===== src/rtl/off_chip_rx_deser_pkg.sv =====
// Shared definitions for the off-chip 16-bit link: widths, beat index type and
// the byte-interleave mapping used by both the transmit and receive ends.
package off_chip_pkg;

    localparam int LINK_W         = 16;
    localparam int WORD_W         = 64;
    localparam int BEATS_PER_WORD = 4;
    localparam int BEAT_IDX_W     = $clog2(BEATS_PER_WORD);

    typedef logic [BEAT_IDX_W-1:0] beat_idx_t;
    typedef logic [LINK_W-1:0]     link_beat_t;
    typedef logic [WORD_W-1:0]     link_word_t;

    localparam beat_idx_t FIRST_BEAT = '0;
    localparam beat_idx_t LAST_BEAT  = beat_idx_t'(BEATS_PER_WORD - 1);

    // Beat k carries byte k of each 32-bit half: low byte -> word[8k+:8], high byte -> word[8k+32+:8].
    function automatic link_word_t insert_beat(input link_word_t word,
                                               input beat_idx_t  k,
                                               input link_beat_t beat);
        link_word_t w;
        w = word;
        w[8*int'(k) +: 8]      = beat[7:0];
        w[8*int'(k) + 32 +: 8] = beat[15:8];
        return w;
    endfunction

    function automatic link_beat_t extract_beat(input link_word_t word,
                                                input beat_idx_t  k);
        return {word[8*int'(k) + 32 +: 8], word[8*int'(k) +: 8]};
    endfunction

endpackage


===== src/rtl/off_chip_rx_deser_fifo.sv =====
// First-word-fall-through FIFO: head entry is presented combinationally from
// the storage registers; pointers carry a wrap bit to tell full from empty.
module off_chip_rx_fifo #(
    parameter  int DEPTH = 8,
    parameter  int WIDTH = 64,
    localparam int PTR_W = $clog2(DEPTH)
) (
    input  logic             clk,
    input  logic             rst,
    input  logic             push,
    input  logic [WIDTH-1:0] wdata,
    input  logic             pop,
    output logic [WIDTH-1:0] rdata,
    output logic             full,
    output logic             empty,
    output logic [PTR_W:0]   count
);

    logic [PTR_W:0]   wptr_q, wptr_d;
    logic [PTR_W:0]   rptr_q, rptr_d;
    logic [WIDTH-1:0] mem_q [DEPTH];
    logic [WIDTH-1:0] mem_d [DEPTH];
    logic             push_ok;
    logic             pop_ok;
    logic [PTR_W-1:0] waddr;
    logic [PTR_W-1:0] raddr;

    assign waddr = wptr_q[PTR_W-1:0];
    assign raddr = rptr_q[PTR_W-1:0];

    assign empty = (wptr_q == rptr_q);
    assign full  = (wptr_q[PTR_W] != rptr_q[PTR_W]) && (waddr == raddr);
    assign count = wptr_q - rptr_q;
    assign rdata = mem_q[raddr];

    // A push into a full FIFO is still accepted when the head leaves on the same edge.
    assign pop_ok  = pop && !empty;
    assign push_ok = push && (!full || pop_ok);

    always_comb begin
        wptr_d = wptr_q;
        rptr_d = rptr_q;
        if (push_ok) begin
            wptr_d = wptr_q + 1'b1;
        end
        if (pop_ok) begin
            rptr_d = rptr_q + 1'b1;
        end
    end

    always_ff @(posedge clk) begin
        if (rst) begin
            wptr_q <= '0;
            rptr_q <= '0;
        end else begin
            wptr_q <= wptr_d;
            rptr_q <= rptr_d;
        end
    end

    for (genvar gi = 0; gi < DEPTH; gi++) begin : g_entry
        assign mem_d[gi] = (push_ok && (waddr == PTR_W'(gi))) ? wdata : mem_q[gi];

        always_ff @(posedge clk) begin
            if (rst) begin
                mem_q[gi] <= '0;
            end else begin
                mem_q[gi] <= mem_d[gi];
            end
        end
    end

endmodule


===== src/rtl/off_chip_rx_deser.sv =====
// Receive end of the off-chip link: assembles four interleaved beats into a
// 64-bit word, buffers it, returns one credit per consumed word.
module off_chip_rx_deser
    import off_chip_pkg::*;
#(
    parameter  int DEPTH = 8,
    localparam int PTR_W = $clog2(DEPTH)
) (
    input  logic              clk,
    input  logic              rst,
    input  logic              link_valid,
    input  logic              link_sof,
    input  logic [LINK_W-1:0] link_data,
    input  logic              ready,
    output logic [WORD_W-1:0] data_out,
    output logic              valid_out,
    output logic              credit_ret,
    output logic              err_overflow,
    output logic              err_framing,
    output logic [PTR_W:0]    fill_level
);

    beat_idx_t  cnt_q, cnt_d;
    link_word_t asm_q, asm_d;
    logic       credit_q, credit_d;
    logic       overflow_q, overflow_d;
    logic       framing_q, framing_d;

    beat_idx_t  beat_idx;
    link_word_t beat_word;
    logic       push;
    logic       pop;
    logic       fifo_full;
    logic       fifo_empty;

    // A start-of-frame beat always restarts assembly at beat 0.
    assign beat_idx  = link_sof ? FIRST_BEAT : cnt_q;
    assign beat_word = insert_beat((beat_idx == FIRST_BEAT) ? '0 : asm_q, beat_idx, link_data);

    always_comb begin
        cnt_d     = cnt_q;
        asm_d     = asm_q;
        push      = 1'b0;
        framing_d = framing_q;
        if (link_valid) begin
            if (link_sof && (cnt_q != FIRST_BEAT)) begin
                framing_d = 1'b1;
            end
            if (beat_idx == LAST_BEAT) begin
                push  = 1'b1;
                cnt_d = FIRST_BEAT;
            end else begin
                asm_d = beat_word;
                cnt_d = beat_idx + 1'b1;
            end
        end
    end

    assign pop        = ready && !fifo_empty;
    assign credit_d   = pop;
    assign overflow_d = overflow_q || (push && fifo_full && !pop);

    always_ff @(posedge clk) begin
        if (rst) begin
            cnt_q      <= FIRST_BEAT;
            asm_q      <= '0;
            credit_q   <= 1'b0;
            overflow_q <= 1'b0;
            framing_q  <= 1'b0;
        end else begin
            cnt_q      <= cnt_d;
            asm_q      <= asm_d;
            credit_q   <= credit_d;
            overflow_q <= overflow_d;
            framing_q  <= framing_d;
        end
    end

    off_chip_rx_fifo #(
        .DEPTH (DEPTH),
        .WIDTH (WORD_W)
    ) u_fifo (
        .clk   (clk),
        .rst   (rst),
        .push  (push),
        .wdata (beat_word),
        .pop   (pop),
        .rdata (data_out),
        .full  (fifo_full),
        .empty (fifo_empty),
        .count (fill_level)
    );

    assign valid_out    = !fifo_empty;
    assign credit_ret   = credit_q;
    assign err_overflow = overflow_q;
    assign err_framing  = framing_q;

endmodule


===== config.mk =====
export PLATFORM = ihp-sg13g2
export DESIGN_NAME = off_chip_rx_deser
export DESIGN_NICKNAME = d
export VERILOG_FILES = /design/src/rtl/off_chip_rx_deser_pkg.sv /design/src/rtl/off_chip_rx_deser_fifo.sv /design/src/rtl/off_chip_rx_deser.sv
export SDC_FILE = /design/constraint.sdc
export NUM_CORES = 1
export LEC_CHECK = 0
export BUFFER_PORTS_ARGS = -buffer_cell sg13g2_buf_2
export CAP_MARGIN = 10
export CORE_UTILIZATION = 50
export DETAILED_ROUTE_END_ITERATION = 10
export HOLD_SLACK_MARGIN = 0.02
export PLACE_DENSITY = 0.73
export SKIP_LAST_GASP = 1
export SLEW_MARGIN = 25
export SYNTH_ARGS = -nofsm -noshare
export SYNTH_HDL_FRONTEND = slang
export SYNTH_SLANG_ARGS = --single-unit

===== constraint.sdc =====
create_clock -name clk -period 3.8 [get_ports clk]
set_input_delay 0.76 -clock clk [delete_from_list [all_inputs] [get_ports clk]]
set_output_delay 0.76 -clock clk [all_outputs]
set_load 0.01 [all_outputs]

==> results of run 1 <==
-- power by group through the flow --
stage / logic, uW / registers [uW] / clock network [uW]
2_1_floorplan: 337 / 8540 / 0
3_3_place_gp: 408 / 8540 / 0
3_5_place_dp: 415 / 8540 / 0
4_1_cts: 417 / 8470 / 5610
5_1_grt: 474 / 8470 / 5830
6_report: 433 / 8480 / 5590
-- kinds of logic after synthesis --
kind of cell | count (synthesis) | synth area share [%]
buf+inv | 357 | 8.45
flops | 592 | 53.2
xor+xnor | 15 | 0.399
mux | 205 | 11.5
other cells | 1 | 0.0133
compound gates | 639 | 11.7
simple gates | 772 | 14.7
-- worst max-delay path, cell delays in order, from the launching register on --
cell	delay [ps]
dfrbpq_1	370
buf_4	240
buf_1	360
buf_1	210
mux4_1	250
mux2_1	140
buf_2	90
-- per-layer routing --
metal	vias to the layer above	track usage [%]	part of all wire (%)	wire, um
Metal1	10900	-	-	-
Metal5	-	0	0.00091	1
Metal4	2	0.180	2.6	2880
Metal3	462	17.4	45	49900
Metal2	10400	25.7	52	57500
-- through the flow --
step	std cells	setup WS [ps]	power, uW	hold WS, ps
2_1_floorplan	3172	1940	8880	255
3_3_place_gp	3321	1090	8950	264
3_5_place_dp	3321	1070	8960	265
4_1_cts	3418	952	14500	276
5_1_grt	3418	885	14800	287
6_report	3418	1050	14500	276
-- area by class of cell --
cell class	instances	area, sq um	area share, %
Inverter	21	114	0.183
Multi-Input combinational cell	1631	20900	33.5
Timing Repair Buffer	485	3750	6.00
Tie cell	592	4300	6.88
Clock buffer	97	4400	7.04
Sequential cell	592	29000	46.4
-- cells in the mapped netlist, types with 5 or more instances --
| master | count |
|---|---|
| nor4_1 | 9 |
| nand4_1 | 5 |
| xor2_1 | 5 |
| and2_1 | 20 |
| a21oi_1 | 44 |
| a21o_1 | 137 |
| dfrbpq_1 | 592 |
| o21ai_1 | 418 |
| inv_1 | 21 |
| buf_8 | 85 |
| nand2b_1 | 7 |
| buf_16 | 7 |
| or2_1 | 43 |
| a22oi_1 | 39 |
| buf_4 | 42 |
| nand2_1 | 67 |
| nor2b_1 | 34 |
| buf_2 | 53 |
| nand3_1 | 6 |
| nand3b_1 | 393 |
| nor2_1 | 168 |
| mux4_1 | 128 |
| nor3_1 | 17 |
| buf_1 | 149 |
| mux2_1 | 77 |
| xnor2_1 | 10 |
-- sequential cells by signal, summed over array words and instances (netlist names), named ones only --
name / count
u_fifo.rptr_q: 4
credit_ret: 1
u_fifo.mem_q: 512
err_framing: 1
err_overflow: 1
asm_q: 64
u_fifo.wptr_q: 4
cnt_q: 2
-- worst paths after layout --
path                                  startpoint                   to  slack, ps
worst max-delay path                    register         data_out[51]       1050
worst min-delay path                   asm_q[62]            asm_q[62]        280
worst max register to register  u_fifo.wptr_q[2]  u_fifo.mem_q[7][13]       1110
worst min register to register         asm_q[62]            asm_q[62]        280
==> results.toml, run 1 <==
[sta]
clock.fmax_mhz = 364
drv_fanout = 1
final.setup.tns_ps = 0
finClkSkew_ps = 18.7
rsz0062_at_grt = "no"
hold_viol_final = 0
finalCritPeriodShare_pct = 72.3
setup_violations = 0
tightest_slew_ps = 956
fin_crit_ps = 2750
maxSlewViolCount = 0
slew-limit-headroom_pct = 61.9

[flow_run]
maxCapViolations = 0

[global_route]
overflow = 0
grt_pass1_wl_um = 167000
grt_max_degree = 17
grt_pass1_vias = 22600
track_usage_pct = 10.6
antenna_found_initial = 0

[min_path]
min_path_type = "register to register"
holdPathStages = 1

[logic_synthesis]
syn_avg_cell_area_sq_um = 21.1
synthesis.instances = 2581
syn-cell-area_sq_um = 54500
synth_cell_types = 31
synth_area_leader_cell = "dfrbpq_1"
synth_seq_cells = 592
ys.warnings.count = 1
ys.flop_type = "dfrbpq_1"
yosys.area.top_type_share_pct = 53.2
synth_area_leaders = "dfrbpq_1, nand3b_1, mux4_1"
seq_area_frac_synth_pct = 53.2

[cells_and_area]
area_delta_synth_final_pct = 14.6
layout_common_cells = "dfrbpq_1, tiehi, o21ai_1, nand3b_1, buf_1"
fin_util_pct = 58.3
final_cell_area_sq_um = 62500
fillers = 5373
drive_gt1_share_pct = 6.26
nets = 3435
diodes = 0

[floorplanning]
initial_core_util_pct = 50.9
core_area_sq_um = 107000
die_area_sq_um = 133000
num_tap_cells = 0
rows = 86
pin_count = 93
die_x_um = 365
dieHeight_um = 365

[clock_tree]
cts_resized = 0
cts.reportedPaths.clkPinSlew_ps = 30
postCtsSetupBuffers = 0
cts_tree = "built"
clock-root-buffer = "buf_16"
postCtsHoldBufs = 0
clk_latency_ps = 350
clk_path_buf_depth = 3
cts.sinks = 592
htreeDepth = 4
cts_buffers = 91

[power]
peakVddDrop_v = 0.00847
power_leakage_uw = 3.16
comb_power_share_pct = 3.0
switching_share_pct = 15.0
p_per_area_nw_per_um2 = 232
p_switching_uw = 2180
p_clk_share_pct = 38.6
intPower_uw = 12300
seqPwrFrac_pct = 58.4

[worst_setup_path]
cp-end-kind = "output port"
path_class = "register to output port"
cp.arrival_ps = 1990
reg2regPathDepth = 7
crit_required_ps = 3040
cp_max_fo = 8
critPathLaunchType = "register"

[placed_design]
port-buffer-count = 92
dpl_cell_area_sq_um = 58100
hpwl_um = 82000
gp_congestion = 0.470

[detailed_routing]
routed_wirelength_um = 110000
vias = 21700
drt_iter0_markers = 1189
viasPerCell = 6.35
avgRoutedWirePerCell_um = 32.3
postRouteAntennaNets = 0
dr.pass1.iters = 4
drc_errors = 0

[outcome]
violations = "max-fanout violations"
run_status = "finished, violations left"
Power figures use the tool's default switching activity.
==> run 2, diff against run 1 <==
Clock period 3.8 ns to 2.75 ns, I/O delays scaled along.
==> run 2 against run 1 <==
- the flow still finishes with violations (max-fanout violations)
- design area rose by 0.41%
- combinational power increased by 39%
- sequential power grew 38%
- hold slack worse by 0.56 ps
- largest cell class unchanged
==> results.toml, run 2 (synthesis results as in run 1) <==
[placed_design]
gp_congestion = 0.471
hpwl_um = 82000
dpl_cell_area_sq_um = 58300
port-buffer-count = 92

[clock_tree]
postCtsHoldBufs = 0
clk_latency_ps = 360
cts_resized = 0
clk_path_buf_depth = 3
cts.reportedPaths.clkPinSlew_ps = 20
cts.sinks = 592
htreeDepth = 4
postCtsSetupBuffers = 0
cts_buffers = 91
cts_tree = "built"
clock-root-buffer = "buf_16"

[detailed_routing]
drc_errors = 0
drt_iter0_markers = 1342
dr.pass1.iters = 5
routed_wirelength_um = 111000
viasPerCell = 6.41
postRouteAntennaNets = 0
vias = 22000
avgRoutedWirePerCell_um = 32.4

[worst_setup_path]
rrSetupSlack_ps = 530
cp-end-kind = "output port"
cp_cell_sequence = "buf_1 -> buf_1 -> mux4_1 -> mux2_1 -> buf_2"
crit_path_frequent_cell = "buf_1"
cp_max_fo = 8
crit_required_ps = 2200
r2r-start = "u_fifo.rptr_q[1]"
reg2regPathDepth = 8
r2r-end = "u_fifo.mem_q[5][56]"
cp.arrival_ps = 1750
critPathLaunchType = "register"
crit_path_max_incr_delay_ps = 380
crit_slowest_cell = "dfrbpq_1"
path_class = "register to output port"

[cells_and_area]
drive_gt1_share_pct = 7.39
regArea_sq_um = 29000
largestRegisters = "u_fifo.mem_q x512, asm_q x64"
diodes = 0
area_delta_synth_final_pct = 15.0
fillers = 5238
nets = 3440
final_cell_area_sq_um = 62700
multiInputGateArea_sq_um = 20900
largest_register = "u_fifo.mem_q"
largest_reg_flops = 512
layout_common_cells = "dfrbpq_1, tiehi, o21ai_1, nand3b_1, buf_1"

[floorplanning]
dieHeight_um = 365
rows = 86
die_area_sq_um = 133000
core_area_sq_um = 107000
num_tap_cells = 0
die_x_um = 365
initial_core_util_pct = 50.9
pin_count = 93

[sta]
slew-limit-headroom_pct = 75.5
finalCritPeriodShare_pct = 83.8
maxSlewViolCount = 0
tightest_slew_ps = 615
setup_violations = 0
drv_fanout = 1
final.setup.tns_ps = 0
rsz0062_at_grt = "no"
finClkSkew_ps = 42.1
fin_crit_ps = 2300
clock.fmax_mhz = 434
hold_viol_final = 0

[min_path]
min_path_type = "register to register"
holdPathStages = 1
min_to = "asm_q[59]"
hp-start = "asm_q[59]"

[flow_run]
maxCapViolations = 0

[global_route]
track_usage_pct = 10.7
grt_pass1_vias = 22800
overflow = 0
antenna_found_initial = 0
grt_pass1_wl_um = 169000
grt_max_degree = 17

[power]
power_leakage_uw = 3.18
p_per_area_nw_per_um2 = 320
peakVddDrop_v = 0.0129

[outcome]
run_status = "finished, violations left"
violations = "max-fanout violations"
[run 2: cell count changes in the layout (fill, tap and decap cells not counted), sizes merged]
cell / previous run / this run
buf: 582 / 587
[run 2: area by class of cell]
type | instances | area share [%]
Clock buffer | 97 | 7.02
Inverter | 21 | 0.182
Multi-Input combinational cell | 1631 | 33.3
Sequential cell | 592 | 46.2
Tie cell | 592 | 6.85
Timing Repair Buffer | 490 | 6.38
[run 2: worst max-delay path by stage]
stage | from | depth (start not counted) | slack, ps | to
5_1_grt | u_fifo.wptr_q[1] | 7 | 220 | u_fifo.mem_q[0][58]
3_3_place_gp | ready | 7 | 600 | u_fifo.mem_q[3][23]
6_report | register | 5 | 450 | data_out[6]
3_5_place_dp | link_valid | 8 | 580 | u_fifo.mem_q[3][26]
4_1_cts | register | 6 | 400 | data_out[40]
2_1_floorplan | register | 5 | 1100 | data_out[43]
[run 2: where the power goes]
part / total, uW / switching [uW] / internal [uW]
sequential: 11700 / 11.4 / 11700
clock: 7740 / 2620 / 5120
combinational: 600 / 392 / 207
[run 2: critical path, delay by kind of cell, from the launching register on]
family,cells,cell delay [ps]
mux,2,350
buf+inv,3,670
flops,1,380
[run 2: layer usage]
layer | track usage, % | wire [um] | vias to the layer above
Metal5 | 0 | 14 | -
Metal2 | 26.2 | 57700 | 10500
Metal1 | - | - | 10900
Metal4 | 0.306 | 4050 | 2
Metal3 | 17.2 | 49000 | 594
[run 2: stage by stage]
step | hold slack (ps) | instances | utilization [%] | setup slack (ps) | power, uW
floorplan | 255 | 3172 | - | 1100 | 12300
global placement | 264 | 3326 | 54.4 | 596 | 12400
detailed placement | 267 | 3326 | 54.4 | 578 | 12400
CTS | 276 | 3423 | 58.5 | 399 | 20000
global route | 282 | 3423 | 58.5 | 220 | 20400
finish | 275 | 3423 | 58.5 | 446 | 20100
==> run 3, diff against run 2 <==
Settings changed: ABC_AREA from default to 1, PLACE_DENSITY 0.73 to 0.72.
Clock period 2.75 ns to 2.4 ns, I/O delays scaled along.
==> run 3 against run 2 <==
- the run still ends with max-fanout violations unresolved
- final cell count rose by 40%
- clock power rose by 15%
- synthesized area rose by 7.7%
- synthesized cell count rose by 48%
- combinational power rose by 6.7%
- non-clock buffer count rose by 244
- hold slack improved by 6.3 ps
- power rose by 15%
- clock skew fell by 31 ps
- sequential power rose by 15%
- critical path type unchanged
- largest power group unchanged
==> results.toml, run 3 <==
[sta]
fin_crit_ps = 2210
setup_slack_ps = 191
maxSlewViolCount = 0
rsz0062_at_grt = "no"
tightest_slew_ps = 606
holdWs_ps = 281
hold_viol_final = 0
setup_violations = 0
final.setup.tns_ps = 0
drv_fanout = 1
finClkSkew_ps = 11.5
clock.fmax_mhz = 453
slew-limit-headroom_pct = 75.8
finalCritPeriodShare_pct = 92.0

[power]
seqPwrFrac_pct = 58.4
intPower_uw = 19400
power_leakage_uw = 3.39
peakVddDrop_v = 0.00771
comb_power_share_pct = 2.8
p_switching_uw = 3590
switching_share_pct = 15.6
p_per_area_nw_per_um2 = 342
p_clk_share_pct = 38.8

[detailed_routing]
routed_wirelength_um = 131000
drt_iter0_markers = 1837
drc_errors = 0
vias = 29000
dr.pass1.iters = 5
postRouteAntennaNets = 0
viasPerCell = 6.06
avgRoutedWirePerCell_um = 27.4

[logic_synthesis]
ys.flop_type = "dfrbpq_1"
yosys.area.top_type_share_pct = 49.4
synth_most_common_cell = "nand3_1"
synthesis.instances = 3815
syn-cell-area_sq_um = 58700
synth_area_leader_cell = "dfrbpq_1"
synth_area_leaders = "dfrbpq_1, nand3_1, o21ai_1"
synth_cell_types = 27
ys.warnings.count = 1
syn_avg_cell_area_sq_um = 15.4
synth_commonest_cells = "nand3_1, dfrbpq_1, nand2_1"
synth_seq_cells = 592
seq_area_frac_synth_pct = 49.4

[global_route]
antenna_found_initial = 0
overflow = 0
grt_max_degree = 17
grt_pass1_wl_um = 201000
grt_pass1_vias = 28400
track_usage_pct = 11.8

[worst_setup_path]
crit_slowest_cell = "buf_1"
crit_buf_inv = 5
path_class = "register to output port"
cp_top_family = "buffers and inverters"
crit_path_frequent_cell = "buf_1"
cp_max_fo = 7
cp.arrival_ps = 1730
rrSetupSlack_ps = 370
critPathLaunchType = "register"
crit_path_max_incr_delay_ps = 220
cp_cell_sequence = "inv_1 -> buf_1 -> buf_1 -> buf_1 -> a21oi_1 -> o21ai_1 -> o21ai_1 -> mux2_1 -> buf_2"
crit_required_ps = 1920
cp-end-kind = "output port"

[clock_tree]
clk_latency_ps = 350
htreeDepth = 4
cts.sinks = 592
cts_tree = "built"
clock-root-buffer = "buf_16"
postCtsSetupBuffers = 0
cts_buffers = 91
postCtsHoldBufs = 0
cts.reportedPaths.clkPinSlew_ps = 30
clk_path_buf_depth = 3

[placed_design]
gp_congestion = 0.478
dp_slack_ps = 194
hpwl_um = 97200
port-buffer-count = 92

[cells_and_area]
mostFrequentLayoutCell = "nand3_1"
area_delta_synth_final_pct = 14.8
diodes = 0
nets = 4808
largest_reg_flops = 512
fin_util_pct = 57.9
drive_gt1_share_pct = 5.34
largestRegisters = "u_fifo.mem_q x512, asm_q x64"
largest_register = "u_fifo.mem_q"
layout_common_cells = "nand3_1, dfrbpq_1, tiehi, buf_1, nand2_1"

[min_path]
min_path_type = "register to register"

[floorplanning]
die_area_sq_um = 143000
die_x_um = 378
num_tap_cells = 0
initial_core_util_pct = 50.4
rows = 90
pin_count = 93
core_area_sq_um = 116000
dieHeight_um = 378

[outcome]
run_status = "finished, violations left"
violations = "max-fanout violations"

[flow_run]
maxCapViolations = 0
[run 3: changes by cell type in the layout (fill, tap and decap cells not counted), moves of 142 or more]
| cell | change |
|---|---|
| nand3_1 | +1054 |
| nand2_1 | +486 |
| nand3b_1 | -393 |
| buf_1 | +249 |
| inv_1 | +187 |
| a21oi_1 | +142 |
[run 3: power by group through the flow]
| stage | Clock, uW | Sequential [uW] | Combinational, uW |
|---|---|---|---|
| final | 8930 | 13500 | 640 |
| after global routing | 9300 | 13500 | 711 |
| after CTS | 8950 | 13500 | 611 |
| after detailed placement | 0 | 13600 | 607 |
| after global placement | 0 | 13600 | 602 |
| after floorplan | 0 | 13600 | 435 |
[run 3: worst paths after layout]
check / from / endpoint / cells past startpoint
setup / recovery: register / data_out[11] / 9
hold / removal: asm_q[31] / asm_q[31] / 1
setup reg to reg: u_fifo.wptr_q[1] / u_fifo.mem_q[7][1] / 11
hold reg to reg: asm_q[31] / asm_q[31] / 1
[run 3: through the flow]
stage          std cells  power [uW]  instance area, sq um
2_1_floorplan       4406       14000                 63000
3_3_place_gp        4694       14200                 63000
3_5_place_dp        4694       14200                 63000
4_1_cts             4791       23000                 67400
5_1_grt             4791       23500                 67400
6_report            4791       23000                 67400
[run 3: cells by family (layout without fill, tap and decap cells)]
group	Yosys count	in the layout	synth area share (%)
mux	64	64	1.98
buf+inv	659	1044	12.0
compound gates	684	684	10.6
other cells	1	592	0.0124
xor+xnor	8	8	0.198
simple gates	1807	1807	25.9
flops	592	592	49.4
[run 3: cell type report]
class                   instances  area, sq um
flip-flops and latches        592        29000
clock buffers                  97         4400
tie cells                     592         4300
repair buffers                734         5830
inverters                     213         1200
multi-input cells            2563        22700
fillers                      6402        49000
[run 3: repair_timing]
action	in CTS	in global routing
endpoints found under the setup margin	4	4
hold endpoints to repair	0	0
pin swaps	0	0
gates resized for setup	1	3
[run 3: routing by layer]
metal	share of wire [%]	vias to the layer above	global-route usage [%]	wire length, um
Metal4	5.2	8	0.291	6800
Metal2	51	13300	29.0	66200
Metal1	-	14700	-	-
Metal5	0.053	-	0	70
Metal3	44	1018	18.7	57900
